==> src/rtl/uart_rx_frame_receiver.sv <==
// UART receiver: 2-flop synchronised RX_IN, oversampled 2-of-3 mid-bit vote,
// optional parity and stop checking, one result pulse per frame.
`timescale 1ns/100ps
module uart_rx_frame_receiver #(
    parameter int DATA_WIDTH = 8,
    parameter int OVERSAMPLE = 8
) (
    input  logic                  CLK,
    input  logic                  RST,
    input  logic                  RX_IN,
    input  logic                  PAR_EN,
    input  logic                  PAR_TYP,
    output logic [DATA_WIDTH-1:0] P_DATA,
    output logic                  Data_Valid,
    output logic                  par_err,
    output logic                  stp_err,
    output logic                  busy
);

    localparam int EW = $clog2(OVERSAMPLE);
    localparam int BW = (DATA_WIDTH > 1) ? $clog2(DATA_WIDTH) : 1;
    localparam int H  = OVERSAMPLE / 2;

    typedef enum logic [2:0] {IDLE, START, DATA, PARITY, STOP} state_t;

    state_t                state_q, state_d;
    logic                  rx_m, rx_s;
    logic [EW-1:0]         edge_cnt, low_run;
    logic [BW-1:0]         bit_cnt;
    logic [2:0]            smp;
    logic [DATA_WIDTH-1:0] shift_reg;
    logic                  perr, brk, par_en_q, par_typ_q;
    logic                  vote, vote_now, bit_end, last_bit;
    logic                  start_frame, fin_ok, fin_perr, fin_stp;

    assign vote     = (smp[0] & smp[1]) | (smp[0] & smp[2]) | (smp[1] & smp[2]);
    assign vote_now = (edge_cnt == EW'(H + 2));
    assign bit_end  = (edge_cnt == EW'(OVERSAMPLE - 1));
    assign last_bit = (bit_cnt == BW'(DATA_WIDTH - 1));
    assign busy     = (state_q != IDLE);

    always_ff @(posedge CLK or negedge RST) begin
        if (!RST) begin
            rx_m <= 1'b1;
            rx_s <= 1'b1;
        end else begin
            rx_m <= RX_IN;
            rx_s <= rx_m;
        end
    end

    always_ff @(posedge CLK or negedge RST) begin
        if (!RST) state_q <= IDLE;
        else      state_q <= state_d;
    end

    always_comb begin
        state_d     = state_q;
        start_frame = 1'b0;
        fin_ok      = 1'b0;
        fin_perr    = 1'b0;
        fin_stp     = 1'b0;
        case (state_q)
            IDLE: begin
                if (!rx_s && !brk) begin
                    state_d     = START;
                    start_frame = 1'b1;
                end
            end
            START: begin
                if (vote_now && vote) state_d = IDLE;
                else if (bit_end)     state_d = DATA;
            end
            DATA: begin
                if (bit_end && last_bit) state_d = par_en_q ? PARITY : STOP;
            end
            PARITY: begin
                if (bit_end) state_d = STOP;
            end
            STOP: begin
                if (vote_now) begin
                    state_d = IDLE;
                    if (!vote)     fin_stp  = 1'b1;
                    else if (perr) fin_perr = 1'b1;
                    else           fin_ok   = 1'b1;
                end
            end
            default: state_d = IDLE;
        endcase
    end

    // low_run counts rx_s low cycles already elapsed; a start edge that arrived
    // while STOP was still finishing is then picked up at its true bit phase.
    always_ff @(posedge CLK or negedge RST) begin
        if (!RST) begin
            edge_cnt  <= '0;
            low_run   <= '0;
            bit_cnt   <= '0;
            smp       <= 3'b111;
            shift_reg <= '0;
            perr      <= 1'b0;
            brk       <= 1'b0;
            par_en_q  <= 1'b0;
            par_typ_q <= 1'b0;
        end else begin
            if (start_frame)                       edge_cnt <= low_run;
            else if (state_q == IDLE || bit_end)   edge_cnt <= '0;
            else                                   edge_cnt <= edge_cnt + 1'b1;

            if (rx_s)                              low_run <= '0;
            else if (low_run != EW'(H - 1))        low_run <= low_run + 1'b1;

            if (edge_cnt == EW'(H - 1)) smp[0] <= rx_s;
            if (edge_cnt == EW'(H))     smp[1] <= rx_s;
            if (edge_cnt == EW'(H + 1)) smp[2] <= rx_s;

            if (state_q == START)                  bit_cnt <= '0;
            else if (state_q == DATA && bit_end)   bit_cnt <= bit_cnt + 1'b1;

            if (state_q == DATA && vote_now) shift_reg[bit_cnt] <= vote;

            if (state_q == IDLE)
                perr <= 1'b0;
            else if (state_q == PARITY && vote_now && (vote != (^shift_reg ^ par_typ_q)))
                perr <= 1'b1;

            // a held-low line after a stop error must go high before a new start
            if (fin_stp)                           brk <= 1'b1;
            else if (state_q == IDLE && rx_s)      brk <= 1'b0;

            if (start_frame) begin
                par_en_q  <= PAR_EN;
                par_typ_q <= PAR_TYP;
            end
        end
    end

    always_ff @(posedge CLK or negedge RST) begin
        if (!RST) begin
            P_DATA     <= '0;
            Data_Valid <= 1'b0;
            par_err    <= 1'b0;
            stp_err    <= 1'b0;
        end else begin
            Data_Valid <= fin_ok;
            par_err    <= fin_perr;
            stp_err    <= fin_stp;
            if (fin_ok) P_DATA <= shift_reg;
        end
    end

endmodule

==> config.mk <==
export PLATFORM = asap7
export DESIGN_NAME = uart_rx_frame_receiver
export DESIGN_NICKNAME = d
export VERILOG_FILES = /design/src/rtl/uart_rx_frame_receiver.sv
export SDC_FILE = /design/constraint.sdc
export NUM_CORES = 1
export LEC_CHECK = 0
export BUFFER_PORTS_ARGS = -buffer_cell BUFx2_ASAP7_75t_R
export CORE_MARGIN = 1
export CORE_UTILIZATION = 35
export CORNER = BC
export DETAILED_ROUTE_END_ITERATION = 7
export GPL_TIMING_DRIVEN = 1
export PLACE_DENSITY = 0.62
export SYNTH_ARGS = -nofsm -noshare
export SYNTH_HDL_FRONTEND = slang
export SYNTH_SLANG_ARGS = --single-unit
export TNS_END_PERCENT = 10
==> constraint.sdc <==
# times in ps, capacitances in fF
create_clock -name CLK -period 365 [get_ports CLK]
set_input_delay 36.5 -clock CLK [delete_from_list [all_inputs] [get_ports CLK]]
set_output_delay 36.5 -clock CLK [all_outputs]
set_load 3 [all_outputs]
==> flow_summary.json, run 1 <==
{
  "outcome": "completed",
  "hold_viol": 0,
  "syn_inst": 210,
  "hold_depth": 2,
  "power.total_uw": 601,
  "synth_common_cells": "DFFASRHQNx1, INVx1, NAND2x1, OR3x1, OA21x2",
  "drc": 0,
  "cts.sinks": 40,
  "area_delta_synth_final_pct": 13.8,
  "rr_endpoint": "P_DATA[6]",
  "io_buffers": 16,
  "setup_viol": 0,
  "dr.pass1.iters": 3,
  "path_clk_slew_ps": 26,
  "setup_ws_ps": 147,
  "hold_path_end": "rx_m",
  "end_kind": "flop",
  "crit_type": "reg2reg",
  "crit_start": "edge_cnt[2]",
  "synth_area_per_cell_um2": 0.149,
  "pwr-share-clk_pct": 16.0,
  "grt_pass1_wl_um": 833,
  "dp_hpwl_um": 360,
  "clk_latency_ps": 39,
  "hp-start": "RX_IN",
  "cts.path.max_buffers": 2,
  "p_switching_uw": 245,
  "grt_use_total_pct": 4.78,
  "final_core_util_pct": 41.2,
  "cts_buffers": 5,
  "diodes": 0,
  "wirelength_um": 482,
  "routed_via_density": 5.82,
  "min_period_ps": 218,
  "cts_tree": "built",
  "worst_slew_pin_slew_ps": 146,
  "ctsHtreeMaxLevel": 2,
  "r2r-start": "edge_cnt[2]",
  "grt_setup_unrepaired": "no",
  "crit_path_start_kind": "flop",
  "p_comb_share_pct": 44.8,
  "die_y_um": 11.4,
  "reg2reg_depth": 4,
  "yosys_warnings": 1,
  "antenna_left": 0,
  "hold_class": "in2reg",
  "synth_seq_cells": 40,
  "netSwitchingFraction_pct": 40.7,
  "wl_per_cell_um": 1.47,
  "maxCapViolations": 0,
  "yosys.area.top_type": "DFFASRHQNx1",
  "drtIter0Drc": 74,
  "crit_fanout": 17,
  "cellLeakagePower_nw": 16.1,
  "power_density_nw_per_um2": 16900,
  "gp_congestion": 0.531,
  "clock_skew_ps": 3.71,
  "netlist_top_cells_area": "DFFASRHQNx1, OA21x2, NAND2x1",
  "cts_resized": 0,
  "initial_core_util_pct": 36.2,
  "grt_max_degree": 41,
  "cts_root_buf": "BUFx2",
  "ir_drop_v": 0.00348,
  "drive_gt1_share_pct": 24.5,
  "rrSetupSlack_ps": 147,
  "pre_cts_slack_ps": 150,
  "yosysMostFrequentCell": "DFFASRHQNx1",
  "wl_m2_um": 202,
  "wl_m3_um": 239,
  "dieArea_um2": 131,
  "first_global_vias": 1786,
  "cp.arrival_ps": 245,
  "fmax_mhz": 4580,
  "vias": 1916,
  "wl_m4_um": 24,
  "timing.final.crit_share_pct": 59.9,
  "maxSlewHeadroom_pct": 54.5,
  "setup_tns_ps": 0,
  "synthFlopType": "DFFASRHQNx1",
  "synth_top_area_share_pct": 48.5,
  "cp.required_ps": 392,
  "postCtsSetupBuffers": 0,
  "drv_slew": 0,
  "rows": 34,
  "core_um2": 86.3,
  "async_flop_share_pct": 100,
  "hold-worst-slack_ps": 5.06,
  "die_w_um": 11.4,
  "synth.distinct_cells": 34,
  "ios": 17,
  "grt-ovfl-total": 0,
  "internal_power_uw": 356,
  "p_seq_share_pct": 39.1,
  "synth_area_um2": 31.2,
  "nNetsFinal": 265,
  "yosysSeqAreaShare_pct": 48.5,
  "cts_hold_buf": 1
}
metal layers:
layer	vias up	GRT usage (%)	part of all wire, %
M6	0	0	0
M3	70	9.68	50
M7	-	0	0
M1	758	-	-
M2	1073	10.9	42
M5	0	1.71	3.3
M4	15	1.02	5.0
cell families (layout without fill, tap and decap cells):
group           Yosys count  in the layout  share of synthesized area (%)
fa+ha+maj                 1              1                          0.420
simple gates             74             74                           22.9
xor+xnor                  9              9                           4.67
buf+inv                  43             55                           8.63
other cells               1             40                          0.140
compound gates           42             42                           14.7
flops                    40             40                           48.5
power groups by stage:
stage,logic [mW],clock network [mW],registers [mW]
CTS,0.272,0.0989,0.236
floorplan,0.278,0,0.210
detailed placement,0.271,0,0.240
global placement,0.268,0,0.239
global route,0.283,0.104,0.240
finish,0.269,0.0964,0.235
worst max-delay path: stages (launching register included):
cell and delay [ps]:
DFFASRHQNx1 59, INVx1 25, AND3x4 26, AND4x1 64, OA21x2 28
worst max path at each step:
stage | end | slack (ps) | cells after the start
after floorplan | P_DATA[0] | 180 | 6
after global routing | P_DATA[6] | 137 | 4
after CTS | P_DATA[6] | 147 | 4
after detailed placement | P_DATA[5] | 150 | 4
after global placement | P_DATA[6] | 154 | 4
final | P_DATA[6] | 147 | 4
final cells by class:
class,instances,area (um^2)
Timing Repair Buffer,17,1.24
Clock inverter,1,0.0729
Sequential cell,40,15.2
Tie cell,40,1.75
Multi-Input combinational cell,126,13.3
Clock buffer,7,0.671
Tap cell,68,1.98
Inverter,30,1.34
Fill cell,426,50.7
layout by cell type, fill, tap and decap left out, drive strengths merged:
cell type / Yosys / layout
DFFASRHQN: 40 / 40
TIEHI: 1 / 40
INV: 30 / 31
BUF: 13 / 24
NAND2: 16 / 16
OR3: 15 / 15
OA21: 13 / 13
AND4: 12 / 12
AOI21: 9 / 9
NOR2: 8 / 8
AO21: 8 / 8
OR2: 7 / 7
XNOR2: 6 / 6
AND3: 5 / 5
XOR2: 3 / 3
AND2: 3 / 3
OAI21: 3 / 3
OA211: 3 / 3
NAND3: 2 / 2
AND5: 2 / 2
AO22: 2 / 2
OR4: 2 / 2
AO32: 2 / 2
MAJ: 1 / 1
OR5: 1 / 1
NOR3: 1 / 1
AOI211: 1 / 1
AO221: 1 / 1
per-stage QoR:
step                instance area [um^2]  std cells
finish                              35.6        329
CTS                                 35.6        329
floorplan                           33.0        249
detailed placement                  34.7        320
global route                        35.6        329
global placement                    34.7        320
No activity file was read; power rests on OpenSTA's default activity.
==> run 2, diff against run 1 <==
PLACE_DENSITY = 0.64   (was 0.62)
clock period = 180 ps   (was 365 ps; I/O delays follow)
==> run 2 against run 1 <==
  * Die area unchanged
  * Setup slack got worse by 150 ps
  * Wire length increased by 5.8%
  * Utilization increased by 4.7 points
  * Clock-buffer cell count unchanged
  * Total power increased by 130%
  * Global-route usage increased by 0.17 points
  * First-iteration DRC count decreased by 53%
  * Worst hold slack improved by 0.46 ps
  * Sequential share of layout area decreased by 4.3 points
  * Largest cell class unchanged
==> flow_summary.json, run 2 (same netlist as run 1, synthesis figures left out) <==
{
  "outcome": "completed",
  "area_delta_synth_final_pct": 26.7,
  "diodes": 0,
  "fmax_mhz": 5570,
  "drtIter0Drc": 35,
  "ios": 17,
  "seqCellArea_um2": 15.2,
  "ctsHtreeMaxLevel": 2,
  "cts.path.max_buffers": 2,
  "layout_common_cells": "DFFASRHQNx1, TIEHIx1, BUFx3",
  "crit_type": "reg2reg",
  "netSwitchingFraction_pct": 38.6,
  "drive_gt1_share_pct": 36.6,
  "setup_viol": 0,
  "cts.sinks": 40,
  "cp.required_ps": 206,
  "die_w_um": 11.4,
  "crit_slowest_cell": "DFFASRHQNx1",
  "dp_hpwl_um": 396,
  "vias": 2120,
  "maxCapViolations": 0,
  "dieArea_um2": 131,
  "slowest_delay_ps": 46,
  "grt_setup_unrepaired": "yes",
  "wirelength_um": 510,
  "drv_slew": 0,
  "fillCellCount": 443,
  "cellLeakagePower_nw": 20.3,
  "first_global_vias": 1970,
  "initial_core_util_pct": 36.2,
  "maxSlewHeadroom_pct": 70.0,
  "ir_drop_v": 0.00963,
  "crit_chain": "BUFx3 -> NAND2x2 -> OR5x1 -> OR2x2 -> OR3x1 -> AOI21x1",
  "hold_viol": 0,
  "cts_tree": "built",
  "cp.arrival_ps": 205,
  "drc": 0,
  "min_period_ps": 180,
  "p_comb_share_pct": 54.4,
  "worst_slew_pin_slew_ps": 96.0,
  "crit_path_start_kind": "flop",
  "placed_cells": 346,
  "core_um2": 86.3,
  "crit_fanout": 4,
  "hold_class": "in2async",
  "finalNonFillerCells": 371,
  "grt-ovfl-total": 0,
  "p_seq_share_pct": 31.3,
  "pwr-share-clk_pct": 14.3,
  "wl_per_cell_um": 1.37,
  "die_y_um": 11.4,
  "nNetsFinal": 307,
  "gp_congestion": 0.571,
  "path_clk_slew_ps": 27,
  "grt_pass1_wl_um": 868,
  "cts_buffers": 5,
  "multi_input_area_um2": 13.6,
  "grt_max_degree": 26,
  "grt_use_total_pct": 4.95,
  "io_buffers": 16,
  "internal_power_uw": 857,
  "timing.final.crit_share_pct": 99.8,
  "end_kind": "flop",
  "p_switching_uw": 540,
  "routed_via_density": 5.71,
  "clk_latency_ps": 39,
  "clock_skew_ps": 3.87,
  "dr.pass1.iters": 4,
  "antenna_left": 0,
  "cts_root_buf": "BUFx2",
  "power.total_mw": 1.40,
  "rows": 34,
  "power_density_nw_per_um2": 35300
}
## run 2: cell count changes in the layout (fill, tap and decap cells not counted), sizes merged
cell | before | now
BUF | 24 | 66
## run 2: layer usage
layer / up-vias / global-route usage [%] / routed length (um)
M7: - / 0 / 0
M6: 0 / 0 / 0
M5: 0 / 1.74 / 14
M4: 13 / 0.992 / 28
M3: 77 / 10.1 / 258
M2: 1187 / 11.4 / 208
M1: 843 / - / -
## run 2: final cells by class
cell class / instances / share of cell area, %
Inverter: 30 / 3.43
Clock inverter: 1 / 0.184
Tap cell: 68 / 5.01
Clock buffer: 7 / 1.80
Multi-Input combinational cell: 126 / 34.3
Sequential cell: 40 / 38.3
Timing Repair Buffer: 59 / 12.6
Tie cell: 40 / 4.42
## run 2: timing repair
item | CTS | global route
setup buffers | 5 | 2
hold buffers | 8 | 2
endpoints found under the setup margin | 1 | 21
hold endpoints to repair | 24 | 2
gates resized for setup | 1 | 4
pin swaps | 2 | 7
## run 2: path summary, 6_finish.rpt
check / startpoint / endpoint / slack, ps / cells after the start
max: state_q[2] / shift_reg[6] / 0.4 / 6
min: RST / P_DATA[5] / 6 / 3
max reg2reg: state_q[2] / shift_reg[6] / 0.4 / 6
min reg2reg: rx_m / rx_s / 32 / 1
max in group asynchronous: RST / bit_cnt[1] / 117 / 4
min in group CLK: RX_IN / rx_m / 11 / 4
## run 2: per-stage QoR
step           util, %  cell area, um^2  TNS [ps]  worst slack [ps]  hold slack [ps]
2_1_floorplan        -             33.0    -0.440            -0.162            -7.79
3_3_place_gp      43.1             37.2         0              5.08             19.1
3_5_place_dp      43.1             37.2         0              5.10             19.5
4_1_cts           45.3             39.0         0             0.369            0.104
5_1_grt           45.9             39.6     -20.8             -3.63             6.26
6_report          45.9             39.6         0             0.411             5.52
## run 2: critical path, delay by kind of cell, from the launching register on
kind	cells	cell delay, ps
AO/OA/AOI/OAI	1	9
buffers and inverters	1	16
flip-flops	1	46
AND/OR/NAND/NOR	4	93
## run 2: power by group through the flow
stage	Combinational, mW	Sequential, mW	Clock (mW)
floorplan	0.564	0.427	0
global placement	0.683	0.453	0
detailed placement	0.687	0.454	0
CTS	0.728	0.439	0.206
global route	0.794	0.444	0.212
finish	0.759	0.438	0.200
==> run 3, diff against run 2 <==
CORE_ASPECT_RATIO = 0.9   (was default)
RECOVER_POWER = 100   (was default)
==> run 3 against run 2 <==
  * Critical path type unchanged
  * Final cell count fell by 1.9%
  * Highest routed layer unchanged
  * Via count rose by 0.24%
  * The flow now finishes with violations (setup timing)
  * Die area barely moved
  * Largest cell class unchanged
  * Non-clock buffer count fell by 2
  * Sequential share of layout area rose by 0.88 points
==> flow_summary.json, run 3 (same netlist as run 1, synthesis figures left out) <==
{
  "violations": "setup timing",
  "pre_cts_slack_ps": 1.24,
  "crit_slowest_cell": "DFFASRHQNx1",
  "die_y_um": 11.0,
  "cts_buffers": 5,
  "cp.arrival_ps": 210,
  "io_buffers": 16,
  "wirelength_um": 525,
  "maxCapViolations": 0,
  "first_global_vias": 1917,
  "power.total_mw": 1.33,
  "dr.pass1.iters": 4,
  "rows": 32,
  "cts.sinks": 40,
  "drtIter0Drc": 30,
  "end_kind": "flop",
  "final_core_util_pct": 45.3,
  "routed.top_layer": "M5",
  "drc": 0,
  "area_delta_synth_final_pct": 23.8,
  "setup_viol": 2,
  "die_w_um": 12.0,
  "outcome": "finished, violations left",
  "dieArea_um2": 131,
  "timing.final.crit_share_pct": 101,
  "multi_input_area_um2": 13.5,
  "hold_viol": 0,
  "initial_core_util_pct": 36.6,
  "crit_type": "reg2reg",
  "ir_drop_v": 0.00790,
  "crit_fanout": 3,
  "drive_gt1_share_pct": 35.3,
  "cts.path.max_buffers": 2,
  "grt_use_total_pct": 5.06,
  "ctsHtreeMaxLevel": 2,
  "cts_tree": "built",
  "cellLeakagePower_nw": 19.5,
  "min_period_ps": 181,
  "clk_latency_ps": 40,
  "vias": 2125,
  "drv_slew": 0,
  "core_um2": 85.4,
  "grt-ovfl-total": 0,
  "path_clk_slew_ps": 27,
  "grt_max_degree": 32,
  "slowest_delay_ps": 55,
  "worst_slew_pin_slew_ps": 112,
  "fillCellCount": 421,
  "cts_root_buf": "BUFx2",
  "dp_hpwl_um": 390,
  "final_area_um2": 38.7,
  "grt_pass1_wl_um": 860,
  "cp.required_ps": 208,
  "setup_tns_ps": -2.06,
  "gp_congestion": 0.565,
  "crit_chain": "BUFx3 -> NAND2x1 -> AND3x1 -> OAI21x1 -> BUFx3 -> NAND2x1 -> OA21x2",
  "crit_path_start_kind": "flop",
  "setup_ws_ps": -1.46,
  "wl_per_cell_um": 1.44,
  "clock_skew_ps": 3.48,
  "ios": 17,
  "layout_common_cells": "DFFASRHQNx1, TIEHIx1, BUFx2",
  "nNetsFinal": 305,
  "antenna_left": 0,
  "hold-worst-slack_ps": 1.39,
  "power_density_nw_per_um2": 34300,
  "wl_m3_um": 253,
  "diodes": 0,
  "grt_setup_unrepaired": "yes",
  "seqCellArea_um2": 15.2,
  "finalNonFillerCells": 364,
  "wl_m2_um": 216,
  "routed_via_density": 5.84,
  "place_area_um2": 37.0,
  "hold_class": "in2async",
  "placed_cells": 342,
  "wl_m4_um": 41,
  "maxSlewHeadroom_pct": 65.1,
  "fmax_mhz": 5510
}
-- run 3: cell types whose count changed in the layout (fill, tap and decap cells not counted), moves of 2 or more --
cell	change
BUFx2	+6
BUFx3	-6
BUFx6f	-2
BUFx8	-2
NAND2x1	+2
NAND2x2	-2
-- run 3: layer usage --
| layer | global-route usage [%] | vias up |
|---|---|---|
| M1 | - | 837 |
| M6 | 0 | 0 |
| M5 | 1.73 | 0 |
| M3 | 9.53 | 88 |
| M4 | 1.35 | 16 |
| M7 | 0 | - |
| M2 | 12.3 | 1184 |
-- run 3: timing repair --
item / in CTS / in global routing
setup buffers: 5 / 2
resized for setup: 0 / 2
endpoints found under the setup margin: 3 / 21
endpoints found under the hold margin: 28 / 1
pin swaps: 1 / 13
hold buffers: 7 / 1
-- run 3: power by group --
part	total (mW)	internal (mW)	leakage (nW)	switching, mW
clock	0.157	0.0441	0.315	0.113
sequential	0.435	0.370	4.25	0.0653
combinational	0.734	0.379	14.9	0.355
-- run 3: final timing paths --
kind	depth (start not counted)	slack, ps	endpoint	from
setup / recovery	7	-1	state_q[1]	state_q[0]
min in group CLK	4	10	rx_m	RX_IN
setup reg to reg	7	-1	state_q[1]	state_q[0]
hold reg to reg	1	32	rx_s	rx_m
hold / removal	2	1	Data_Valid	RST
max in group asynchronous	3	114	brk	RST
-- run 3: final cells by class --
class / count / area share [%]
flip-flops and latches: 40 / 39.2
multi-input cells: 126 / 34.8
repair buffers: 57 / 11.9
well taps: 64 / 4.82
tie cells: 40 / 4.52
inverters: 30 / 3.50
clock buffers: 5 / 0.942
clock inverters: 2 / 0.377
-- run 3: critical path: cells and delay by family, from the launching register on --
family	cells	cell delay, ps
buffers and inverters	2	36
AND/OR/NAND/NOR	3	47
flip-flops	1	55
AO/OA/AOI/OAI	2	30
